This design was run with modified .lib files in place of the original ASAP7 PDK's. Gate delays, capacitances and power were changed (see the excerpt below), so these are not the results of the original ASAP7. The PDK's .lef, .gds and wire RC files are unchanged.

[config.mk]
export PLATFORM = asap7
export DESIGN_NAME = synchronous_fifo_flat
export DESIGN_NICKNAME = d
export VERILOG_FILES = /design/src/rtl/synchronous_fifo_pkg.sv /design/src/rtl/synchronous_fifo_if.sv /design/src/rtl/synchronous_fifo_mem.sv /design/src/rtl/synchronous_fifo.sv /design/src/flat_wrapper.sv
export SDC_FILE = /design/constraint.sdc
export NUM_CORES = 1
export LEC_CHECK = 0
export ABC_AREA = 1
export BUFFER_PORTS_ARGS = -buffer_cell BUFx4_ASAP7_75t_R
export CORE_MARGIN = 1
export CORE_UTILIZATION = 53
export CORNER = WC
export CTS_CLUSTER_DIAMETER = 20
export DETAILED_ROUTE_END_ITERATION = 8
export PLACE_DENSITY = 0.72
export SLEW_MARGIN = 20
export SYNTH_ARGS = -nofsm -noshare
export SYNTH_HDL_FRONTEND = slang
export SYNTH_SLANG_ARGS = --single-unit
export WC_NLDM_LIB_FILES = /design/modified/asap7sc7p5t_AO_RVT_SS_nldm_211120.lib /design/modified/asap7sc7p5t_INVBUF_RVT_SS_nldm_220122.lib /design/modified/asap7sc7p5t_OA_RVT_SS_nldm_211120.lib /design/modified/asap7sc7p5t_SIMPLE_RVT_SS_nldm_211120.lib /design/modified/asap7sc7p5t_SEQ_RVT_SS_nldm_220123.lib
[constraint.sdc]
# times in ps, capacitances in fF
create_clock -name clk -period 1080 [get_ports clk]
set_input_delay 108 -clock clk [delete_from_list [all_inputs] [get_ports clk]]
set_output_delay 108 -clock clk [all_outputs]
set_load 2 [all_outputs]
[src/rtl/synchronous_fifo_pkg.sv]
// Shared definitions for the synchronous FWFT FIFO: pointer width helper,
// the value shown on pop_data_o while the FIFO is empty, and a status struct.
package sync_fifo_pkg;

    // Widest data word the empty-value constant can cover.
    localparam int MAX_DATA_W = 1024;

    // Value driven on pop_data_o when no word is stored (all zeros).
    localparam logic [MAX_DATA_W-1:0] POP_DATA_RST = '0;

    // Occupancy flags decoded from the pointers.
    typedef struct packed {
        logic full;
        logic empty;
    } fifo_status_t;

    // Pointer width: index bits plus one wrap bit.
    function automatic int ptr_width(input int depth);
        return $clog2(depth) + 1;
    endfunction

endpackage

[src/rtl/synchronous_fifo_if.sv]
// Push/pop bus of the synchronous FIFO.
//
// Handshake: push_i is a write request and is accepted on a rising edge when
// the FIFO is not full, or when it is full and pop_i is also high.
// pop_i is a read request and is accepted on a rising edge when the FIFO is
// not empty. pop_data_o always shows the head word (0 when empty), so the
// consumer sees the word it is about to pop before asserting pop_i.
// full_o / empty_o play the role of "ready" for push / pop respectively.
interface synchronous_fifo_if #(
    parameter int DATA_W = 8
);
    logic              push_i;
    logic [DATA_W-1:0] push_data_i;
    logic              pop_i;
    logic [DATA_W-1:0] pop_data_o;
    logic              full_o;
    logic              empty_o;

    // Producer/consumer side.
    modport master (
        output push_i,
        output push_data_i,
        output pop_i,
        input  pop_data_o,
        input  full_o,
        input  empty_o
    );

    // FIFO side.
    modport slave (
        input  push_i,
        input  push_data_i,
        input  pop_i,
        output pop_data_o,
        output full_o,
        output empty_o
    );
endinterface

[src/rtl/synchronous_fifo_mem.sv]
// Storage array for the synchronous FIFO: DEPTH x DATA_W registers with one
// synchronous write port and one asynchronous read port. No reset.
module sync_fifo_mem #(
    parameter int DEPTH  = 8,
    parameter int DATA_W = 8,
    parameter int AW     = $clog2(DEPTH)
) (
    input  logic              i_clk,
    input  logic              i_we,
    input  logic [AW-1:0]     i_waddr,
    input  logic [DATA_W-1:0] i_wdata,
    input  logic [AW-1:0]     i_raddr,
    output logic [DATA_W-1:0] o_rdata
);

    logic [DATA_W-1:0] r_mem [DEPTH];

    // Write the addressed entry on an accepted push.
    always_ff @(posedge i_clk) begin
        if (i_we) begin
            r_mem[i_waddr] <= i_wdata;
        end
    end

    assign o_rdata = r_mem[i_raddr];

endmodule

[src/rtl/synchronous_fifo.sv]
// Single-clock first-word-fall-through FIFO.
// Optional sticky overflow/underflow outputs exist only when the macro
// SYNC_FIFO_ERR_FLAGS_EN is defined.
module synchronous_fifo
    import sync_fifo_pkg::*;
#(
    parameter int DEPTH  = 8,
    parameter int DATA_W = 8
) (
    input  logic clk,
    input  logic reset,
`ifdef SYNC_FIFO_ERR_FLAGS_EN
    output logic overflow_o,
    output logic underflow_o,
`endif
    synchronous_fifo_if.slave bus
);

    localparam int PW = ptr_width(DEPTH);
    localparam int AW = PW - 1;

    logic [PW-1:0]     r_wr_ptr;
    logic [PW-1:0]     r_rd_ptr;
    fifo_status_t      w_status;
    logic              w_push_acc;
    logic              w_pop_acc;
    logic [DATA_W-1:0] w_rdata;

    // Flags are pure decodes of the registered pointers, so they track the
    // occupancy in the same cycle with no extra register stage.
    assign w_status.empty = (r_wr_ptr == r_rd_ptr);
    assign w_status.full  = (r_wr_ptr[AW-1:0] == r_rd_ptr[AW-1:0]) &&
                            (r_wr_ptr[AW] != r_rd_ptr[AW]);

    // A push into a full FIFO is still taken when a pop frees the slot on
    // the same edge; a pop on an empty FIFO is never taken, even with a push.
    assign w_push_acc = bus.push_i && (!w_status.full || bus.pop_i);
    assign w_pop_acc  = bus.pop_i && !w_status.empty;

    // Advance write and read pointers on accepted requests.
    always_ff @(posedge clk or posedge reset) begin
        if (reset) begin
            r_wr_ptr <= '0;
            r_rd_ptr <= '0;
        end else begin
            if (w_push_acc) begin
                r_wr_ptr <= r_wr_ptr + 1'b1;
            end
            if (w_pop_acc) begin
                r_rd_ptr <= r_rd_ptr + 1'b1;
            end
        end
    end

    sync_fifo_mem #(
        .DEPTH  (DEPTH),
        .DATA_W (DATA_W),
        .AW     (AW)
    ) u_mem (
        .i_clk   (clk),
        .i_we    (w_push_acc),
        .i_waddr (r_wr_ptr[AW-1:0]),
        .i_wdata (bus.push_data_i),
        .i_raddr (r_rd_ptr[AW-1:0]),
        .o_rdata (w_rdata)
    );

    assign bus.pop_data_o = w_status.empty ? POP_DATA_RST[DATA_W-1:0] : w_rdata;
    assign bus.full_o     = w_status.full;
    assign bus.empty_o    = w_status.empty;

`ifdef SYNC_FIFO_ERR_FLAGS_EN
    logic r_overflow;
    logic r_underflow;

    // Sticky error flags: record dropped pushes and ignored pops until reset.
    always_ff @(posedge clk or posedge reset) begin
        if (reset) begin
            r_overflow  <= 1'b0;
            r_underflow <= 1'b0;
        end else begin
            if (bus.push_i && w_status.full && !bus.pop_i) begin
                r_overflow <= 1'b1;
            end
            if (bus.pop_i && w_status.empty) begin
                r_underflow <= 1'b1;
            end
        end
    end

    assign overflow_o  = r_overflow;
    assign underflow_o = r_underflow;
`endif

endmodule

[src/flat_wrapper.sv]
// flat-port wrapper written by rule: the top's interface ports become plain ports
module synchronous_fifo_flat import sync_fifo_pkg::*;
#(
    parameter int DEPTH  = 8,
    parameter int DATA_W = 8
)
  (clk, reset, bus_push_i, bus_push_data_i, bus_pop_i, bus_pop_data_o, bus_full_o, bus_empty_o);
  synchronous_fifo_if #(.DATA_W(DATA_W)) bus_i ();
  input  logic clk;
  input  logic reset;
  input wire logic [$bits(bus_i.push_i)-1:0] bus_push_i;
  input wire logic [$bits(bus_i.push_data_i)-1:0] bus_push_data_i;
  input wire logic [$bits(bus_i.pop_i)-1:0] bus_pop_i;
  output wire logic [$bits(bus_i.pop_data_o)-1:0] bus_pop_data_o;
  output wire logic [$bits(bus_i.full_o)-1:0] bus_full_o;
  output wire logic [$bits(bus_i.empty_o)-1:0] bus_empty_o;
  assign bus_i.push_i = bus_push_i;
  assign bus_i.push_data_i = bus_push_data_i;
  assign bus_i.pop_i = bus_pop_i;
  assign bus_pop_data_o = bus_i.pop_data_o;
  assign bus_full_o = bus_i.full_o;
  assign bus_empty_o = bus_i.empty_o;
  synchronous_fifo #(.DEPTH(DEPTH), .DATA_W(DATA_W)) u_core (.clk(clk), .reset(reset), .bus(bus_i));
endmodule
[asap7_excerpts/config.mk]
# Some lines of asap7/config.mk
# A value set with ?= is a default, which the design's own settings replace.
export DONT_USE_CELLS          = *x1p*_ASAP7* *xp*_ASAP7*
export DONT_USE_CELLS          += SDF* ICG*
export IO_PLACER_H             ?= M4
export IO_PLACER_V             ?= M5
export MIN_ROUTING_LAYER       ?= M2
export MIN_CLK_ROUTING_LAYER   ?= M4
export MAX_ROUTING_LAYER       ?= M7
[asap7_excerpts/tech.lef]
# Some lines of asap7/lef/asap7_tech_1x_201209.lef
LAYER M1
  TYPE ROUTING ;
  DIRECTION VERTICAL ;
  PITCH 0.036 ;
  WIDTH 0.018 ;
END M1
LAYER M2
  TYPE ROUTING ;
  DIRECTION HORIZONTAL ;
  WIDTH 0.018 ;
  PITCH 0.045 0.036 ;
END M2
LAYER M3
  TYPE ROUTING ;
  DIRECTION VERTICAL ;
  PITCH 0.036 ;
  WIDTH 0.018 ;
END M3
LAYER M4
  TYPE ROUTING ;
  DIRECTION HORIZONTAL ;
  PITCH 0.048 ;
  WIDTH 0.024 ;
END M4
LAYER M5
  TYPE ROUTING ;
  DIRECTION VERTICAL ;
  PITCH 0.048 ;
  WIDTH 0.024 ;
END M5
LAYER M6
  TYPE ROUTING ;
  DIRECTION HORIZONTAL ;
  PITCH 0.064 ;
  WIDTH 0.032 ;
END M6
LAYER M7
  TYPE ROUTING ;
  DIRECTION VERTICAL ;
  PITCH 0.064 ;
  WIDTH 0.032 ;
  TYPE ROUTING ;
  DIRECTION VERTICAL ;
END M7
# Some lines of asap7/lef/asap7sc7p5t_28_R_1x_220121a.lef
SITE asap7sc7p5t
  CLASS CORE ;
  SIZE 0.054 BY 0.270 ;
END asap7sc7p5t
[asap7_excerpts/setRC.tcl]
# Some lines of asap7/setRC.tcl
# Resistance in kohm and capacitance in fF, per um of wire. Final timing uses extracted values instead.
set_layer_rc -layer M2 -resistance 4.62311E-02 -capacitance 1.84542E-01
set_layer_rc -layer M3 -resistance 3.63251E-02 -capacitance 1.53955E-01
set_layer_rc -layer M4 -resistance 2.03083E-02 -capacitance 1.89434E-01
set_layer_rc -layer M5 -resistance 1.93005E-02 -capacitance 1.71593E-01
set_layer_rc -layer M6 -resistance 1.18619E-02 -capacitance 1.76146E-01
set_layer_rc -layer M7 -resistance 1.25311E-02 -capacitance 1.47030E-01
set_wire_rc -signal -resistance 3.23151E-02 -capacitance 1.73323E-01
set_wire_rc -clock -resistance 5.13971E-02 -capacitance 1.44549E-01
[asap7_excerpts/modified/cells.lib]
/* modified .lib: these are not the original PDK's values */
/* An excerpt, not the whole library; the values are the modified ones that the flow read. It holds,
   for a selection of cell families, the type with the most instances after synthesis (run 1). It
   also covers part of the worst setup path after layout (run 1). Some of that path's arcs have
   their delay table, with only the index points near the path's slews and loads. Where several
   tables fit an arc's edges, the slowest sets its delay; tables that set no delay on this path are
   left out. The other tables are samples, cut to their first index points. Units and nominal
   conditions, the same in each file, are given once. Everything else is left out. */
/* /design/modified/asap7sc7p5t_AO_RVT_SS_nldm_211120.lib (modified) */
library (asap7sc7p5t_AO_RVT_SS_nldm_211120) {
  delay_model : table_lookup;
  capacitive_load_unit (1,ff);
  leakage_power_unit : "1pW";
  time_unit : "1ps";
  voltage_unit : "1V";
  nom_voltage : 0.63;
  lu_table_template (delay_template_7x7_x1) {
    variable_1 : input_net_transition;
    variable_2 : total_output_net_capacitance;
  }
  power_lut_template (power_template_7x7_x1) {
    variable_1 : input_transition_time;
    variable_2 : total_output_net_capacitance;
  }
  cell (AO21x1_ASAP7_75t_R) {
    area : 0.08748;
    leakage_power () {
      value : 4419.73;
    }
    pin (Y) {
      direction : output;
      function : "(A1 * A2) + (B)";
      timing () {
        related_pin : "A2";
        timing_sense : positive_unate;
        timing_type : combinational;
        cell_fall (delay_template_7x7_x1) {
          index_1 ("10, 20, 40, 80");
          index_2 ("1.44, 2.88");
          values ( \
            "41.9669, 51.5872", \
            "45.4771, 55.1224", \
            "52.4191, 62.0896", \
            "62.4344, 72.4904" \
          );
        }
      }
      timing () {
        related_pin : "B";
        timing_sense : positive_unate;
        timing_type : combinational;
        when : "(!A1 * A2)";
        cell_fall (delay_template_7x7_x1) {
          index_1 ("20, 40");
          index_2 ("0.72, 1.44");
          values ( \
            "42.5789, 48.2312", \
            "48.321, 53.9763" \
          );
        }
      }
      internal_power () {
        related_pin : "B";
        when : "(!A1 * !A2)";
        rise_power (power_template_7x7_x1) {
          index_1 ("5, 10, 20");
          index_2 ("0.72, 1.44");
          values ( \
            "0.075962, 0.0784539", \
            "0.0737616, 0.07635", \
            "0.069716, 0.0720062" \
          );
        }
      }
    }
    pin (A1) {
      direction : input;
      capacitance : 0.674003;
    }
    pin (A2) {
      direction : input;
      capacitance : 0.69201;
    }
    pin (B) {
      direction : input;
      capacitance : 0.693175;
    }
  }
}
/* /design/modified/asap7sc7p5t_INVBUF_RVT_SS_nldm_220122.lib (modified) */
library (asap7sc7p5t_INVBUF_RVT_SS_nldm_211120) {
  lu_table_template (delay_template_7x7_x1) {
    variable_1 : input_net_transition;
    variable_2 : total_output_net_capacitance;
  }
  cell (BUFx2_ASAP7_75t_R) {
    area : 0.0729;
    pin (Y) {
      direction : output;
      function : "A";
      timing () {
        related_pin : "A";
        timing_sense : positive_unate;
        timing_type : combinational;
        cell_fall (delay_template_7x7_x1) {
          index_1 ("40, 80, 160");
          index_2 ("5.76, 11.52, 23.04");
          values ( \
            "77.196, 98.2929, 139.54", \
            "94.4072, 115.841, 157.036", \
            "117.147, 139.133, 180.594" \
          );
        }
      }
    }
    pin (A) {
      direction : input;
      capacitance : 0.5065;
    }
  }
  cell (BUFx3_ASAP7_75t_R) {
    area : 0.08748;
    leakage_power () {
      value : 5827.43;
    }
    pin (Y) {
      direction : output;
      function : "A";
    }
    pin (A) {
      direction : input;
      capacitance : 0.587707;
    }
  }
  cell (BUFx4_ASAP7_75t_R) {
    area : 0.10206;
    pin (Y) {
      direction : output;
      function : "A";
      timing () {
        related_pin : "A";
        timing_sense : positive_unate;
        timing_type : combinational;
        cell_rise (delay_template_7x7_x1) {
          index_1 ("40, 80, 160");
          index_2 ("2.88, 5.76, 11.52");
          values ( \
            "68.4422, 77.1757, 92.3003", \
            "87.9175, 96.8365, 111.973", \
            "115.154, 124.757, 140.244" \
          );
        }
      }
    }
    pin (A) {
      direction : input;
      capacitance : 0.511385;
    }
  }
  cell (INVx1_ASAP7_75t_R) {
    area : 0.04374;
    leakage_power () {
      value : 1400.17;
    }
    pin (Y) {
      direction : output;
      function : "!A";
      timing () {
        related_pin : "A";
        timing_sense : negative_unate;
        timing_type : combinational;
        cell_rise (delay_template_7x7_x1) {
          index_1 ("5, 10, 20");
          index_2 ("0.72, 1.44, 2.88");
          values ( \
            "14.7053, 21.6425, 35.3405", \
            "17.3241, 24.3091, 38.0228", \
            "22.5108, 29.6426, 43.3871" \
          );
        }
      }
    }
    pin (A) {
      direction : input;
      capacitance : 0.578766;
    }
  }
}
/* /design/modified/asap7sc7p5t_OA_RVT_SS_nldm_211120.lib (modified) */
library (asap7sc7p5t_OA_RVT_SS_nldm_211120) {
  lu_table_template (delay_template_7x7_x1) {
    variable_1 : input_net_transition;
    variable_2 : total_output_net_capacitance;
  }
  power_lut_template (power_template_7x7_x1) {
    variable_1 : input_transition_time;
    variable_2 : total_output_net_capacitance;
  }
  cell (OAI21x1_ASAP7_75t_R) {
    area : 0.11664;
    leakage_power () {
      value : 4353;
    }
    pin (Y) {
      direction : output;
      function : "(!A1 * !A2) + (!B)";
      timing () {
        related_pin : "A1";
        timing_sense : negative_unate;
        timing_type : combinational;
        cell_rise (delay_template_7x7_x1) {
          index_1 ("5, 10");
          index_2 ("0.72, 1.44, 2.88");
          values ( \
            "21.0058, 27.5057, 40.306", \
            "22.9668, 29.4359, 42.3281" \
          );
        }
      }
      internal_power () {
        related_pin : "B";
        when : "(!A1 * A2)";
        rise_power (power_template_7x7_x1) {
          index_1 ("5, 10, 20");
          index_2 ("0.72, 1.44, 2.88");
          values ( \
            "0.416501, 0.421712, 0.426285", \
            "0.409098, 0.414298, 0.42167", \
            "0.399114, 0.406118, 0.411032" \
          );
        }
      }
    }
    pin (A1) {
      direction : input;
      capacitance : 1.31615;
    }
    pin (A2) {
      direction : input;
      capacitance : 1.11919;
    }
    pin (B) {
      direction : input;
      capacitance : 1.49448;
    }
  }
}
/* /design/modified/asap7sc7p5t_SIMPLE_RVT_SS_nldm_211120.lib (modified) */
library (asap7sc7p5t_SIMPLE_RVT_SS_nldm_211120) {
  lu_table_template (delay_template_7x7_x1) {
    variable_1 : input_net_transition;
    variable_2 : total_output_net_capacitance;
  }
  cell (AND2x2_ASAP7_75t_R) {
    area : 0.08748;
    leakage_power () {
      value : 5262.21;
    }
    pin (Y) {
      direction : output;
      function : "(A * B)";
      timing () {
        related_pin : "A";
        timing_sense : positive_unate;
        timing_type : combinational;
        cell_rise (delay_template_7x7_x1) {
          index_1 ("5, 10");
          index_2 ("1.44, 2.88, 5.76");
          values ( \
            "57.5131, 69.0452, 89.3565", \
            "60.4114, 71.9377, 92.2633" \
          );
        }
      }
    }
    pin (A) {
      direction : input;
      capacitance : 0.50567;
    }
    pin (B) {
      direction : input;
      capacitance : 0.554138;
    }
  }
  cell (NAND2x1_ASAP7_75t_R) {
    area : 0.08748;
    leakage_power () {
      value : 1631.84;
    }
    pin (Y) {
      direction : output;
      function : "(!A) + (!B)";
      timing () {
        related_pin : "A";
        timing_sense : negative_unate;
        timing_type : combinational;
        cell_rise (delay_template_7x7_x1) {
          index_1 ("5, 10");
          index_2 ("0.72, 1.44, 2.88");
          values ( \
            "20.8328, 27.4385, 40.3718", \
            "23.1211, 29.7836, 42.7705" \
          );
        }
      }
    }
    pin (A) {
      direction : input;
      capacitance : 0.906401;
    }
    pin (B) {
      direction : input;
      capacitance : 0.905955;
    }
  }
  cell (NOR2x1_ASAP7_75t_R) {
    area : 0.08748;
    leakage_power () {
      value : 3557.15;
    }
    pin (Y) {
      direction : output;
      function : "(!A * !B)";
      timing () {
        related_pin : "A";
        timing_sense : negative_unate;
        timing_type : combinational;
        cell_rise (delay_template_7x7_x1) {
          index_1 ("5, 10");
          index_2 ("0.72, 1.44, 2.88");
          values ( \
            "17.9887, 23.9873, 35.8536", \
            "20.0941, 26.1372, 38.0523" \
          );
        }
      }
    }
    pin (A) {
      direction : input;
      capacitance : 1.09064;
    }
    pin (B) {
      direction : input;
      capacitance : 1.10856;
    }
  }
  cell (TIEHIx1_ASAP7_75t_R) {
    area : 0.04374;
    leakage_power () {
      value : 1.63635;
    }
    pin (H) {
      direction : output;
      function : "1";
    }
  }
  cell (XOR2x2_ASAP7_75t_R) {
    area : 0.16038;
    leakage_power () {
      value : 7537.6;
    }
    pin (Y) {
      direction : output;
      function : "(A * !B) + (!A * B)";
      timing () {
        related_pin : "A";
        timing_sense : positive_unate;
        timing_type : combinational;
        when : "!B";
        cell_rise (delay_template_7x7_x1) {
          index_1 ("5, 10");
          index_2 ("1.44, 2.88");
          values ( \
            "39.8478, 47.2131", \
            "41.6049, 48.9544" \
          );
        }
      }
    }
    pin (A) {
      direction : input;
      capacitance : 1.00823;
    }
    pin (B) {
      direction : input;
      capacitance : 1.07238;
    }
  }
}
/* /design/modified/asap7sc7p5t_SEQ_RVT_SS_nldm_220123.lib (modified) */
library (asap7sc7p5t_SEQ_RVT_SS_nldm_220123) {
  lu_table_template (delay_template_7x7) {
    variable_1 : input_net_transition;
    variable_2 : total_output_net_capacitance;
  }
  power_lut_template (passive_power_template_7x1) {
    variable_1 : input_transition_time;
  }
  cell (DFFASRHQNx1_ASAP7_75t_R) {
    area : 0.37908;
    pin (QN) {
      direction : output;
      function : "IQN";
      timing () {
        related_pin : "CLK";
        timing_sense : non_unate;
        timing_type : rising_edge;
        cell_fall (delay_template_7x7) {
          index_1 ("20, 40, 80");
          index_2 ("2.88, 5.76");
          values ( \
            "146.64, 174.171", \
            "155.905, 183.417", \
            "170.716, 198.256" \
          );
        }
      }
    }
    pin (CLK) {
      direction : input;
      capacitance : 0.564177;
    }
    pin (D) {
      direction : input;
      capacitance : 0.686154;
    }
    pin (RESETN) {
      direction : input;
      capacitance : 0.915233;
    }
    pin (SETN) {
      direction : input;
      capacitance : 1.33433;
    }
    ff (IQN,IQNN) {
      clear : "!SETN";
      clocked_on : "CLK";
      next_state : "!D";
      preset : "!RESETN";
    }
  }
  cell (DFFHQNx1_ASAP7_75t_R) {
    area : 0.2916;
    leakage_power () {
      value : 6013.14;
    }
    pin (QN) {
      direction : output;
      function : "IQN";
    }
    pin (CLK) {
      direction : input;
      capacitance : 0.580629;
      internal_power () {
        when : "(!D * !QN)";
        fall_power (passive_power_template_7x1) {
          index_1 ("5, 10");
          values ( \
            "0.473867, 0.471659" \
          );
        }
      }
    }
    pin (D) {
      direction : input;
      capacitance : 0.682144;
    }
    ff (IQN,IQNN) {
      clocked_on : "CLK";
      next_state : "!D";
    }
  }
}
(results with the modified .lib)
## Use of the excerpt's cells after synthesis (run 1)

Cells by type:

| library cell | count | total area (µm²) |
|---|---|---|
| AO21x1 | 81 | 7.086 |
| INVx1 | 78 | 3.412 |
| NAND2x1 | 69 | 6.036 |
| OAI21x1 | 67 | 7.815 |
| DFFHQNx1 | 64 | 18.662 |
| BUFx3 | 17 | 1.487 |
| BUFx2 | 14 | 1.021 |
| DFFASRHQNx1 | 8 | 3.033 |
| XOR2x2 | 8 | 1.283 |
| NOR2x1 | 8 | 0.700 |
| AND2x2 | 4 | 0.350 |
| BUFx4 | 1 | 0.102 |
| TIEHIx1 | 1 | 0.044 |
| types not in the excerpt (13) | 105 | 15.484 |
| all cells | 525 | 66.514 |

## Cell delays on the worst setup path of the routed design (run 1)

With extracted wires. A load is pins plus wire; the timer also models wire resistance, so a delay can differ from the table's value at that load.

| start of the path | value |
|---|---|
| path type | register to output |
| clock arrival at the launching flip-flop | 146.9 ps |

Arc by arc:

| library cell | arc | edges | input wire delay (ps) | slew at the input (ps) | load capacitance (fF) | cell delay (ps) | arrival at the output (ps) |
|---|---|---|---|---|---|---|---|
| DFFASRHQNx1 | CLK to QN | rise to fall | 0.0 | 59.7 | 4.53 | 178.8 | 325.7 |
| BUFx2 | A to Y | fall to fall | 0.1 | 105.7 | 15.77 | 137.0 | 462.8 |
| AO21x1 | A1 to Y | fall to fall | 3.0 | 135.2 | 0.75 | 69.8 | 535.5 |
| AO21x1 | B to Y | fall to fall | 0.1 | 23.1 | 0.89 | 44.8 | 580.4 |
| AO21x1 | A2 to Y | fall to fall | 0.1 | 26.0 | 1.81 | 50.0 | 630.4 |
| AOI21x1 | A1 to Y | fall to rise | 0.2 | 36.8 | 1.25 | 30.5 | 661.2 |
| BUFx4 | A to Y | rise to rise | 0.2 | 67.8 | 2.13 | 79.6 | 741.0 |

| end of the path | value |
|---|---|
| arrival time | 741.1 ps |
| data required time | 972.0 ps |
| slack | 230.9 ps |

(results with the modified .lib)
==> reports/metrics.cfg, run 1 <==
[outcome]
status = finished, final reports clean

[synthesis]
synth_cell_types = 26
yosys_warnings = 1
ys_ff_latch = 72
synth_seq_area_share_pct = 32.6
syn_avg_cell_area_um2 = 0.127
synthArstFlopShare_pct = 11.1
synth_flop_cell = DFFHQNx1
syn_area_um2 = 66.5
syn_inst = 525

[cts]
clk_pin_slew_ps = 60
cts_hold_buf = 0
numCtsBuffers = 9
root_buffer = BUFx4
cts.htree.levels = 3
ctsResizeCount = 0
cts_max_path_buffers = 2
clkLatencyLatePin_ps = 147
cts_tree = built
cts_post_setup_buffers_inserted = 0
cts.sinks = 72

[route]
drc = 0
firstDrtPassIters = 3
drt_iter0_drc = 101
wl_per_cell_um = 1.87
drt_wl_total_um = 1160
routed_via_density = 6.48
vias = 4039
ant_nets = 0

[finish]
diodes = 0
nNetsFinal = 549
layout-drive-gt1-share_pct = 14.6
final_cell_mix = AO21x1 (81), INVx1 (74), NAND2x1 (69)
synthToLayoutAreaGrowth_pct = 7.39
mostFrequentLayoutCell = AO21x1
nFillCells = 668
seqCellArea_um2 = 21.7
stdcell_area_um2 = 71.4
multi_input_area_um2 = 36.8
stdcell_count = 623
final_util_pct = 58.0

[die]
row_count = 41
coreArea_um2 = 123
die_h_um = 13.2
boundaryPins = 22
die_area_um2 = 174
start_util_pct = 54.0
dieWidth_um = 13.2

[timing]
slew_headroom_pct = 26.7
timing.final.crit_share_pct = 78.6
setup_viol = 0
hold_viol_final = 0
rsz0062_at_grt = false
drv_slew = 0
worst_pin_slew_ps = 235
setup_slack_ps = 231
min_period_ps = 849
hold_ws_ps = 13.9
fmax_ghz = 1.18
finalClockSkew_ps = 10.9
setup_tns_ps = 0

[place]
dp_slack_ps = 306
placed_cells = 604
gp_congestion = 0.531
place.detailed.hpwl_um = 830
portBuffers = 21
place_area_um2 = 68.3

[critical_path]
end_kind = primary output
cp_max_fo = 18
crit_required_ps = 972
worstSetupPathType = register to primary output
worst_ep_arrival_time_ps = 741
start_kind = register

[global_route]
grt.overflow.total = 0
grt_pass1_wl_um = 1870
grt_use_total_pct = 8.52
grt_pass1_vias = 3813
grt_start_max_net_pins = 38

[pwr]
p_per_area_nw_per_um2 = 6930
peakVddDrop_mv = 4.22
leakage_nw = 1400
finalPower_mw = 0.495

[flow_run]
max-cap-violations = 0

[hold_path]
min_path_type = primary input to asynchronous set/reset pin

[kinds of logic (layout without fill, tap and decap cells)]
family,Yosys count,after routing,synth area share [%]
AO/OA/AOI/OAI,160,160,24.5
AND/OR/NAND/NOR,154,154,28.2
buffers and inverters,127,136,11.9
flip-flops,72,72,32.6
XOR/XNOR,11,11,2.70
other,1,8,0.0658
[registers in the layout (all words and copies together), names as in the netlist]
name / cells
u_core.r_rd_ptr: 4
u_core.r_wr_ptr: 4
u_core.u_mem.r_mem: 64
[synthesized netlist by cell type (4+ instances only)]
master,number,area [µm²]
NAND3x1,65,10.4
DFFHQNx1,64,18.7
BUFx3,17,1.49
NOR2x1,8,0.700
BUFx4f,8,0.933
AND2x2,4,0.350
AND3x1,4,0.350
NAND2x1,69,6.04
BUFx2,14,1.02
AOI21x1,12,1.40
DFFASRHQNx1,8,3.03
OAI21x1,67,7.81
INVx2,5,0.292
AO21x1,81,7.09
INVx1,78,3.41
XOR2x2,8,1.28
[worst max-delay path: stages, from the launching register on]
cell and delay (ps):
DFFASRHQNx1 179, BUFx2 137, AO21x1 70, AO21x1 45, AO21x1 50, AOI21x1 31
BUFx4 80
[metal layers]
layer  part of all wire, %  vias to the layer above  wire length, µm  track usage (%)
M1                       -                     1690                -                -
M3                      54                      109              625             17.8
M5                     2.9                        0               34             3.00
M4                     4.7                       30               55             1.58
M6                       0                        0                0                0
M2                      39                     2210              448             19.1
M7                       0                        -                0                0
[final timing paths]
kind	start	to	slack, ps	cells past startpoint
max	u_core.r_rd_ptr[0]$_DFFE_PP0P_	bus_pop_data_o[6]	231	6
min	reset	u_core.r_rd_ptr[0]$_DFFE_PP0P_	14	2
max reg2reg	u_core.r_rd_ptr[0]$_DFFE_PP0P_	u_core.r_wr_ptr[2]$_DFFE_PP0P_	286	8
min reg2reg	u_core.r_wr_ptr[3]$_DFFE_PP0P_	u_core.r_wr_ptr[3]$_DFFE_PP0P_	144	1
max in group asynchronous	reset	u_core.r_rd_ptr[2]$_DFFE_PP0P_	1005	2
min in group clk	bus_push_data_i[7]	u_core.u_mem.r_mem[4][7]$_DFFE_PP_	63	3
[report_power, final]
group | switching [mW] | internal, mW
clock | 0.0253 | 0.0572
combinational | 0.146 | 0.121
sequential | 0.0232 | 0.121
[layout make-up]
cell class / count / area share [%]
clock inverter: 1 / 0.102
inverter: 83 / 5.29
tie: 8 / 0.490
sequential: 72 / 30.4
clock buffer: 14 / 3.20
tap: 82 / 3.35
timing repair buffer: 38 / 5.63
multi-input combinational: 325 / 51.6
(Power assumes the default switching activity.)
==> run 2, diff against run 1 <==
--- a/config.mk
+++ b/config.mk
@@ -5,14 +5,14 @@
 export SDC_FILE = /design/constraint.sdc
 export NUM_CORES = 1
 export LEC_CHECK = 0
-export ABC_AREA = 1
+export ABC_AREA = 0
 export BUFFER_PORTS_ARGS = -buffer_cell BUFx4_ASAP7_75t_R
 export CORE_MARGIN = 1
 export CORE_UTILIZATION = 53
 export CORNER = WC
 export CTS_CLUSTER_DIAMETER = 20
 export DETAILED_ROUTE_END_ITERATION = 8
-export PLACE_DENSITY = 0.72
+export PLACE_DENSITY = 0.73
 export SLEW_MARGIN = 20
 export SYNTH_ARGS = -nofsm -noshare
 export SYNTH_HDL_FRONTEND = slang
==> constraint.sdc (replaced) <==
# times in ps, capacitances in fF
create_clock -name clk -period 880 [get_ports clk]
set_input_delay 88 -clock clk [delete_from_list [all_inputs] [get_ports clk]]
set_output_delay 88 -clock clk [all_outputs]
set_load 2 [all_outputs]
(results with the modified .lib)
==> run 2 against run 1 <==
  * Sequential power is 23% higher
  * Combinational power is 25% higher
  * Sequential share of layout area is 4.0 points higher
  * Count of clock-buffer cells in the layout is 2 lower
  * Worst setup slack worse by 210 ps
  * Register-to-register slack worse by 190 ps
  * Cell area is 12% lower
  * Clock power is 6.2% higher
  * Synthesized area is 15% lower
  * Critical path depth is 1 lower
  * Critical endpoint is now bus_pop_data_o[5]
  * Largest cell class unchanged
  * Highest routed layer unchanged
==> reports/metrics.cfg, run 2 <==
[synthesis]
syn_inst = 443  ; -16%
syn_area_um2 = 56.5  ; -15%
ys_top_cells_by_area = DFFHQNx1 (33%), AND4x1 (8.9%), OA211x2 (6.6%), NAND2x1 (6.0%), DFFASRHQNx1 (5.4%)
syn_avg_cell_area_um2 = 0.127  ; +0.61%
ys_ff_latch = 72  ; unchanged
yosys-top-cells-count = INVx1 (69), DFFHQNx1 (64), AND4x1 (49)
synth_top_area_cell = DFFHQNx1
synth_flop_cell = DFFHQNx1
synthDominantCellAreaShare_pct = 33.0  ; +5.0 points
synthArstFlopShare_pct = 11.1  ; unchanged
synth_seq_area_share_pct = 38.4  ; +5.8 points
synth_most_common_cell = INVx1
synth_cell_types = 28  ; +7.7%
yosys_warnings = 1  ; unchanged

[finish]
nNetsFinal = 489  ; -11%
largestRegisters = u_core.u_mem.r_mem x64, u_core.r_rd_ptr x4, u_core.r_wr_ptr x4
diodes = 0  ; unchanged
largest_register_ffs = 64  ; unchanged
stdcell_area_um2 = 63.2  ; -12%
nFillCells = 531  ; -21%
mostFrequentLayoutCell = INVx1
largest_register = u_core.u_mem.r_mem
final_cell_mix = INVx1 (68), DFFHQNx1 (64), AND4x1 (49)
synthToLayoutAreaGrowth_pct = 11.9
layout-drive-gt1-share_pct = 32.4  ; +18 points

[critical_path]
start_kind = register
worst_ep_arrival_time_ps = 770  ; +29 ps
cp_max_fo = 21  ; +3
worstSetupPathType = register to primary output
end_kind = primary output
crit_required_ps = 792  ; -180 ps

[timing]
fmax_ghz = 1.16
worst_pin_slew_ps = 212  ; -22.9 ps
hold_viol_final = 0  ; unchanged
setup_slack_ps = 21.5  ; -209 ps
setup_viol = 0  ; unchanged
finalClockSkew_ps = 17.0  ; +6.04 ps
slew_headroom_pct = 33.8  ; +7.1 points
drv_slew = 0  ; unchanged
hold_ws_ps = 12.2  ; -1.70 ps
min_period_ps = 858
rsz0062_at_grt = true
timing.final.crit_share_pct = 97.6

[route]
firstDrtPassIters = 4  ; +1
routed_via_density = 7.31  ; +13%
wl_per_cell_um = 2.24  ; +20%
wl_m2_um = 513  ; +15%
ant_nets = 0  ; unchanged
drt_iter0_drc = 189  ; +87%
m3WireLength_um = 558  ; -11%
routed-wl-m4_um = 156  ; +180%
drt_wl_total_um = 1240  ; +6.9%
vias = 4063  ; +0.59%
drc = 0  ; unchanged

[cts]
cts_max_path_buffers = 2  ; unchanged
root_buffer = BUFx2
cts_tree = built
numCtsBuffers = 9  ; unchanged
cts.htree.levels = 3  ; unchanged
clkLatencyLatePin_ps = 161  ; +14 ps
clk_pin_slew_ps = 103  ; +43 ps
cts.sinks = 72  ; unchanged

[die]
coreArea_um2 = 102  ; -17%
start_util_pct = 55.1  ; +1.1 points
dieWidth_um = 12.3  ; -6.7%
row_count = 37  ; -9.8%
boundaryPins = 22  ; unchanged
die_area_um2 = 152  ; -13%
die_h_um = 12.3  ; -6.7%

[global_route]
grtUsagem3_pct = 16.3  ; -1.5 points
grt_util_m2_pct = 27.3  ; +8.2 points
grt_pass1_vias = 3396  ; -11%
grt.overflow.total = 0  ; unchanged
use_m4_pct = 2.64  ; +1.1 points
grt_pass1_wl_um = 1830  ; -2.3%
busiest_layer = M2
grt_start_max_net_pins = 62  ; +63%
grt_use_total_pct = 9.74  ; +1.2 points

[pwr]
p_seq_share_pct = 29.6  ; +0.4 points
intPower_mw = 0.396  ; +32%
leakage_nw = 1490  ; +6.3%
p_per_area_nw_per_um2 = 9500  ; +37%
p_clk_share_pct = 14.6  ; -2.1 points
swShare_pct = 33.8  ; -5.5 points
peakVddDrop_mv = 4.92  ; +17%
combPwrFrac_pct = 55.8  ; +1.7 points
p_sw_mw = 0.203  ; +4.4%

[place]
place.detailed.hpwl_um = 829  ; -0.11%
dp_slack_ps = 135  ; -170 ps
place_area_um2 = 58.6  ; -14%
gp_congestion = 0.581  ; +9.3%
portBuffers = 21  ; unchanged

[flow_run]
max-cap-violations = 0  ; unchanged

[hold_path]
min_path_type = primary input to asynchronous set/reset pin

[outcome]
status = finished, final reports clean

run 2: changes by cell type after synthesis, sizes merged, moves of 5 or more:
cell   before  now
OAI21      67    0
NAND3      65    6
AND4        0   50
OA211       0   32
NAND2      70   40
AO21       81   53
AND3        4   21
OR3         0   15
INV        83   69
OAI22       0    8
XNOR2       3    9
AOI21      12    7
run 2: power groups by stage:
stage | clock, mW | combinational [mW] | sequential, mW
finish | 0.0876 | 0.335 | 0.178
global route | 0.0906 | 0.345 | 0.180
CTS | 0.0877 | 0.309 | 0.177
detailed placement | 0 | 0.301 | 0.182
global placement | 0 | 0.294 | 0.181
floorplan | 0 | 0.262 | 0.173
run 2: cells by family after synthesis:
family	Yosys count	synth area share, %
compound gates	100	18.9
xor+xnor	14	3.98
buf+inv	110	12.2
flops	72	38.4
other cells	1	0.0775
simple gates	146	26.4
run 2: critical path, stage by stage (launching register included):
cell         delay (ps)
DFFASRHQNx1         187
BUFx4f              102
OA211x2             113
OR3x1                56
OA211x2              77
BUFx4                69
run 2: area by class of cell:
class,instances,area (µm²),area share [%]
multi-input cells,261,27.9,44.2
tie cells,8,0.350,0.554
well taps,74,2.16,3.42
clock buffers,12,1.74,2.75
repair buffers,56,5.90,9.35
clock inverters,4,0.335,0.531
flip-flops and latches,72,21.7,34.3
inverters,69,3.05,4.82
run 2: path summary, 6_finish.rpt:
kind,from,endpoint,slack (ps),cells after the start
worst min register to register,u_core.u_mem.r_mem[5][5]$_DFFE_PP_,u_core.u_mem.r_mem[5][5]$_DFFE_PP_,112,1
worst min-delay path,reset,u_core.r_rd_ptr[2]$_DFFE_PP0P_,12,3
max in group asynchronous,reset,u_core.r_rd_ptr[0]$_DFFE_PP0P_,799,3
worst max-delay path,u_core.r_rd_ptr[1]$_DFFE_PP0P_,bus_pop_data_o[5],22,5
min in group clk,bus_push_data_i[7],u_core.u_mem.r_mem[3][7]$_DFFE_PP_,17,3
worst max register to register,u_core.r_rd_ptr[0]$_DFFE_PP0P_,u_core.u_mem.r_mem[5][0]$_DFFE_PP_,100,7
run 2: layer usage:
| layer | up-vias | share of wire, % |
|---|---|---|
| M7 | - | 0 |
| M6 | 0 | 0 |
| M5 | 0 | 1.2 |
| M4 | 16 | 13 |
| M3 | 285 | 45 |
| M2 | 2197 | 41 |
| M1 | 1565 | - |
run 2: through the flow:
stage / instances / power, mW / util, % / TNS [ps]
CTS: 542 / 0.574 / 59.9 / 0
finish: 556 / 0.600 / 61.6 / 0
global route: 556 / 0.616 / 61.6 / -3.85
global placement: 513 / 0.475 / 56.7 / 0
floorplan: 450 / 0.435 / - / 0
detailed placement: 518 / 0.483 / 57.2 / 0
run 2: timing repair:
item	in CTS	in global routing
hold buffers	4	3
setup buffers	4	5
gates cloned	0	4
setup endpoints to repair	8	8
hold endpoints to repair	11	3
resized for setup	6	13
pin swaps	1	5
==> run 3, diff against run 2 <==
--- a/config.mk
+++ b/config.mk
@@ -16,5 +16,7 @@
 export SLEW_MARGIN = 20
 export SYNTH_ARGS = -nofsm -noshare
 export SYNTH_HDL_FRONTEND = slang
+export SYNTH_HIERARCHICAL = 1
+export SYNTH_MINIMUM_KEEP_SIZE = 0
 export SYNTH_SLANG_ARGS = --single-unit
 export WC_NLDM_LIB_FILES = /design/modified/asap7sc7p5t_AO_RVT_SS_nldm_211120.lib /design/modified/asap7sc7p5t_INVBUF_RVT_SS_nldm_220122.lib /design/modified/asap7sc7p5t_OA_RVT_SS_nldm_211120.lib /design/modified/asap7sc7p5t_SIMPLE_RVT_SS_nldm_211120.lib /design/modified/asap7sc7p5t_SEQ_RVT_SS_nldm_220123.lib
(results with the modified .lib)
==> run 3 against run 2 <==
  * Count of clock-buffer cells in the layout fell by 2
  * Sequential power increased by 6%
  * Worst hold slack better by 7.2 ps
  * Via count fell by 18%
  * First-iteration DRC count decreased by 65%
  * Maximum frequency down 1.7%
  * Global-route usage is 2.0 points lower
  * Die area shrank 5.4%
  * Combinational power shrank 3%
  * Critical path type unchanged
  * Critical endpoint is now bus_pop_data_o[7]
==> reports/metrics.cfg, run 3 <==
[finish]
largestRegisters = u_core/u_mem/r_mem x64, u_core/r_rd_ptr x4, u_core/r_wr_ptr x4
layout-drive-gt1-share_pct = 35.6  ; +3.2 points
largest_register_ffs = 64  ; unchanged
stdcell_area_um2 = 58.3  ; -7.7%
diodes = 0  ; unchanged
largest_register = u_core/u_mem/r_mem
nNetsFinal = 451  ; -7.8%
final_cell_mix = DFFHQNx1 (64), NOR2x1 (52), NAND2x1 (49)
nFillCells = 505  ; -4.9%
synthToLayoutAreaGrowth_pct = 10.3
mostFrequentLayoutCell = DFFHQNx1

[pwr]
leakage_nw = 1340  ; -10%
peakVddDrop_mv = 4.07  ; -17%
p_per_area_nw_per_um2 = 9900  ; +4.3%

[global_route]
grt.overflow.total = 0  ; unchanged
grt_pass1_vias = 3091  ; -9.0%
grt_start_max_net_pins = 47  ; -24%
grt_pass1_wl_um = 1440  ; -21%
grt_use_total_pct = 7.73  ; -2.0 points

[die]
dieWidth_um = 12.0  ; -2.7%
start_util_pct = 54.7  ; -0.38 points
boundaryPins = 22  ; unchanged
die_h_um = 12.0  ; -2.7%
row_count = 36  ; -2.7%
coreArea_um2 = 96.6  ; -5.8%
die_area_um2 = 144  ; -5.4%

[critical_path]
rr_worst_depth = 8  ; +1
start_kind = register
slowest_stage = DFFASRHQNx1
crit_required_ps = 792  ; about the same
cpPeakStageDelay_ps = 164  ; -22 ps
crit_chain = INVx3 > AND2x4 > OA211x2 > OR4x1 > AND2x2 > BUFx6f
cp_max_fo = 8  ; -62%
worstSetupPathType = register to primary output
worst_ep_arrival_time_ps = 785  ; +15 ps
end_kind = primary output

[cts]
cts.htree.levels = 3  ; unchanged
cts_max_path_buffers = 2  ; unchanged
root_buffer = BUFx2
cts_tree = built
clk_pin_slew_ps = 115  ; +12 ps
numCtsBuffers = 9  ; unchanged
cts.sinks = 72  ; unchanged
clkLatencyLatePin_ps = 164  ; +3 ps

[synthesis]
synth-xor-area-share_pct = 3.45  ; -0.53 points
ys_top_cells_by_area = DFFHQNx1 (35%), NOR2x1 (8.9%), NAND2x1 (8.1%), OA211x2 (7.5%), AO21x1 (7.0%)
yosys-top-cells-count = DFFHQNx1 (64), NOR2x1 (54), NAND2x1 (49)
synth_flop_cell = DFFHQNx1
syn_area_um2 = 52.8  ; -6.4%
synthArstFlopShare_pct = 11.1  ; unchanged
synth_fa_ha_area_share_pct = 0  ; unchanged
synth_cell_types = 31  ; +11%
synth_top_area_cell = DFFHQNx1
synth_seq_area_share_pct = 41.1  ; +2.6 points
yosys.area_share.simple_pct = 23.7  ; -2.7 points
syn_inst = 404  ; -8.8%
synth-compound-area-share_pct = 19.3  ; +0.44 points
synth_comb_area_leader = simple AND/OR/NAND/NOR gates
ys_ff_latch = 72  ; unchanged
syn_avg_cell_area_um2 = 0.131  ; +2.6%
yosys_warnings = 34  ; +33
synth_most_common_cell = DFFHQNx1
synthDominantCellAreaShare_pct = 35.3  ; +2.3 points

[route]
vias = 3327  ; -18%
drt_wl_total_um = 922  ; -26%
firstDrtPassIters = 3  ; -1
routed-wl-m4_um = 61  ; -61%
drc = 0  ; unchanged
wl_m2_um = 393  ; -23%
routed.top_layer = M5
wl_per_cell_um = 1.79  ; -20%
drt_iter0_drc = 66  ; -65%
ant_nets = 0  ; unchanged
routed_via_density = 6.45  ; -12%
m3WireLength_um = 442  ; -21%

[timing]
hold_viol_final = 0  ; unchanged
rsz0062_at_grt = true
worst_pin_slew_ps = 204  ; -7.71 ps
timing.final.crit_share_pct = 99.2  ; +1.7 points
hold_ws_ps = 19.3  ; +7.15 ps
min_period_ps = 873  ; +14.9 ps
finalClockSkew_ps = 20.7  ; +3.75 ps
slew_headroom_pct = 36.2  ; +2.4 points
drv_slew = 0  ; unchanged
setup_viol = 0  ; unchanged
fmax_ghz = 1.14  ; -1.7%

[hold_path]
whs_path_depth = 3
min_path_type = primary input to register

[place]
place.detailed.hpwl_um = 567  ; -32%
portBuffers = 21  ; unchanged
gp_congestion = 0.518  ; -11%
place_area_um2 = 53.8  ; -8.2%

[outcome]
status = finished, final reports clean

[flow_run]
max-cap-violations = 0  ; unchanged

## run 3: report_power, final
part / total (mW) / switching [mW] / internal, mW
sequential: 0.188 / 0.0327 / 0.155
combinational: 0.326 / 0.122 / 0.204
clock: 0.0625 / 0.0352 / 0.0273
## run 3: critical path: cells and delay by family, from the launching register on
kind            cells  cell delay, ps
compound gates      1              97
simple gates        3             249
buf+inv             2             107
flops               1             164
## run 3: path summary, 6_finish.rpt
path,slack [ps],endpoint,startpoint
max,7,bus_pop_data_o[7],u_core/r_rd_ptr[2]$_DFFE_PP0P_
min,19,u_core/u_mem/r_mem[7][5]$_DFFE_PP_,bus_push_data_i[5]
max reg2reg,50,u_core/u_mem/r_mem[4][7]$_DFFE_PP_,u_core/r_rd_ptr[1]$_DFFE_PP0P_
min reg2reg,138,u_core/r_wr_ptr[0]$_DFFE_PP0P_,u_core/r_wr_ptr[0]$_DFFE_PP0P_
max in group asynchronous,758,u_core/r_wr_ptr[2]$_DFFE_PP0P_,reset
min in group asynchronous,48,u_core/r_rd_ptr[2]$_DFFE_PP0P_,reset
## run 3: cell type report
type	instances	area, µm²	share of cell area [%]
multi-input cells	251	24.8	42.5
flip-flops and latches	72	21.7	37.2
tie cells	8	0.350	0.600
clock inverters	6	1.01	1.73
well taps	72	2.10	3.60
clock buffers	10	0.860	1.48
repair buffers	50	5.26	9.03
inverters	47	2.22	3.80
## run 3: kinds of logic (layout without fill, tap and decap cells)
logic type,after synthesis,in the layout
other,1,8
flip-flops,72,72
AND/OR/NAND/NOR,139,139
buffers and inverters,80,113
AO/OA/AOI/OAI,101,101
XOR/XNOR,11,11
## run 3: stage by stage
stage                     util [%]  power, mW  instances  TNS (ps)  setup WS, ps
after floorplan                  -      0.445        411         0           144
after global placement        55.7      0.478        480         0          86.7
after detailed placement      55.7      0.480        480         0          76.5
after CTS                     59.7      0.560        513         0          1.88
after global routing          60.3      0.595        516      -163         -26.0
final                         60.3      0.577        516         0          6.62
## run 3: per-layer routing
layer	GRT usage (%)	vias up
M5	2.78	0
M7	0	-
M1	-	1367
M3	14.9	145
M6	0	0
M2	18.5	1793
M4	1.66	22
## run 3: timing repair
| action | in CTS | in global routing |
|---|---|---|
| hold buffers | 10 | 2 |
| cloned | 0 | 1 |
| resized for setup | 23 | 9 |
| hold endpoints to repair | 73 | 4 |
| pin swaps | 12 | 8 |
| endpoints found under the setup margin | 8 | 8 |
| setup buffers | 7 | 0 |
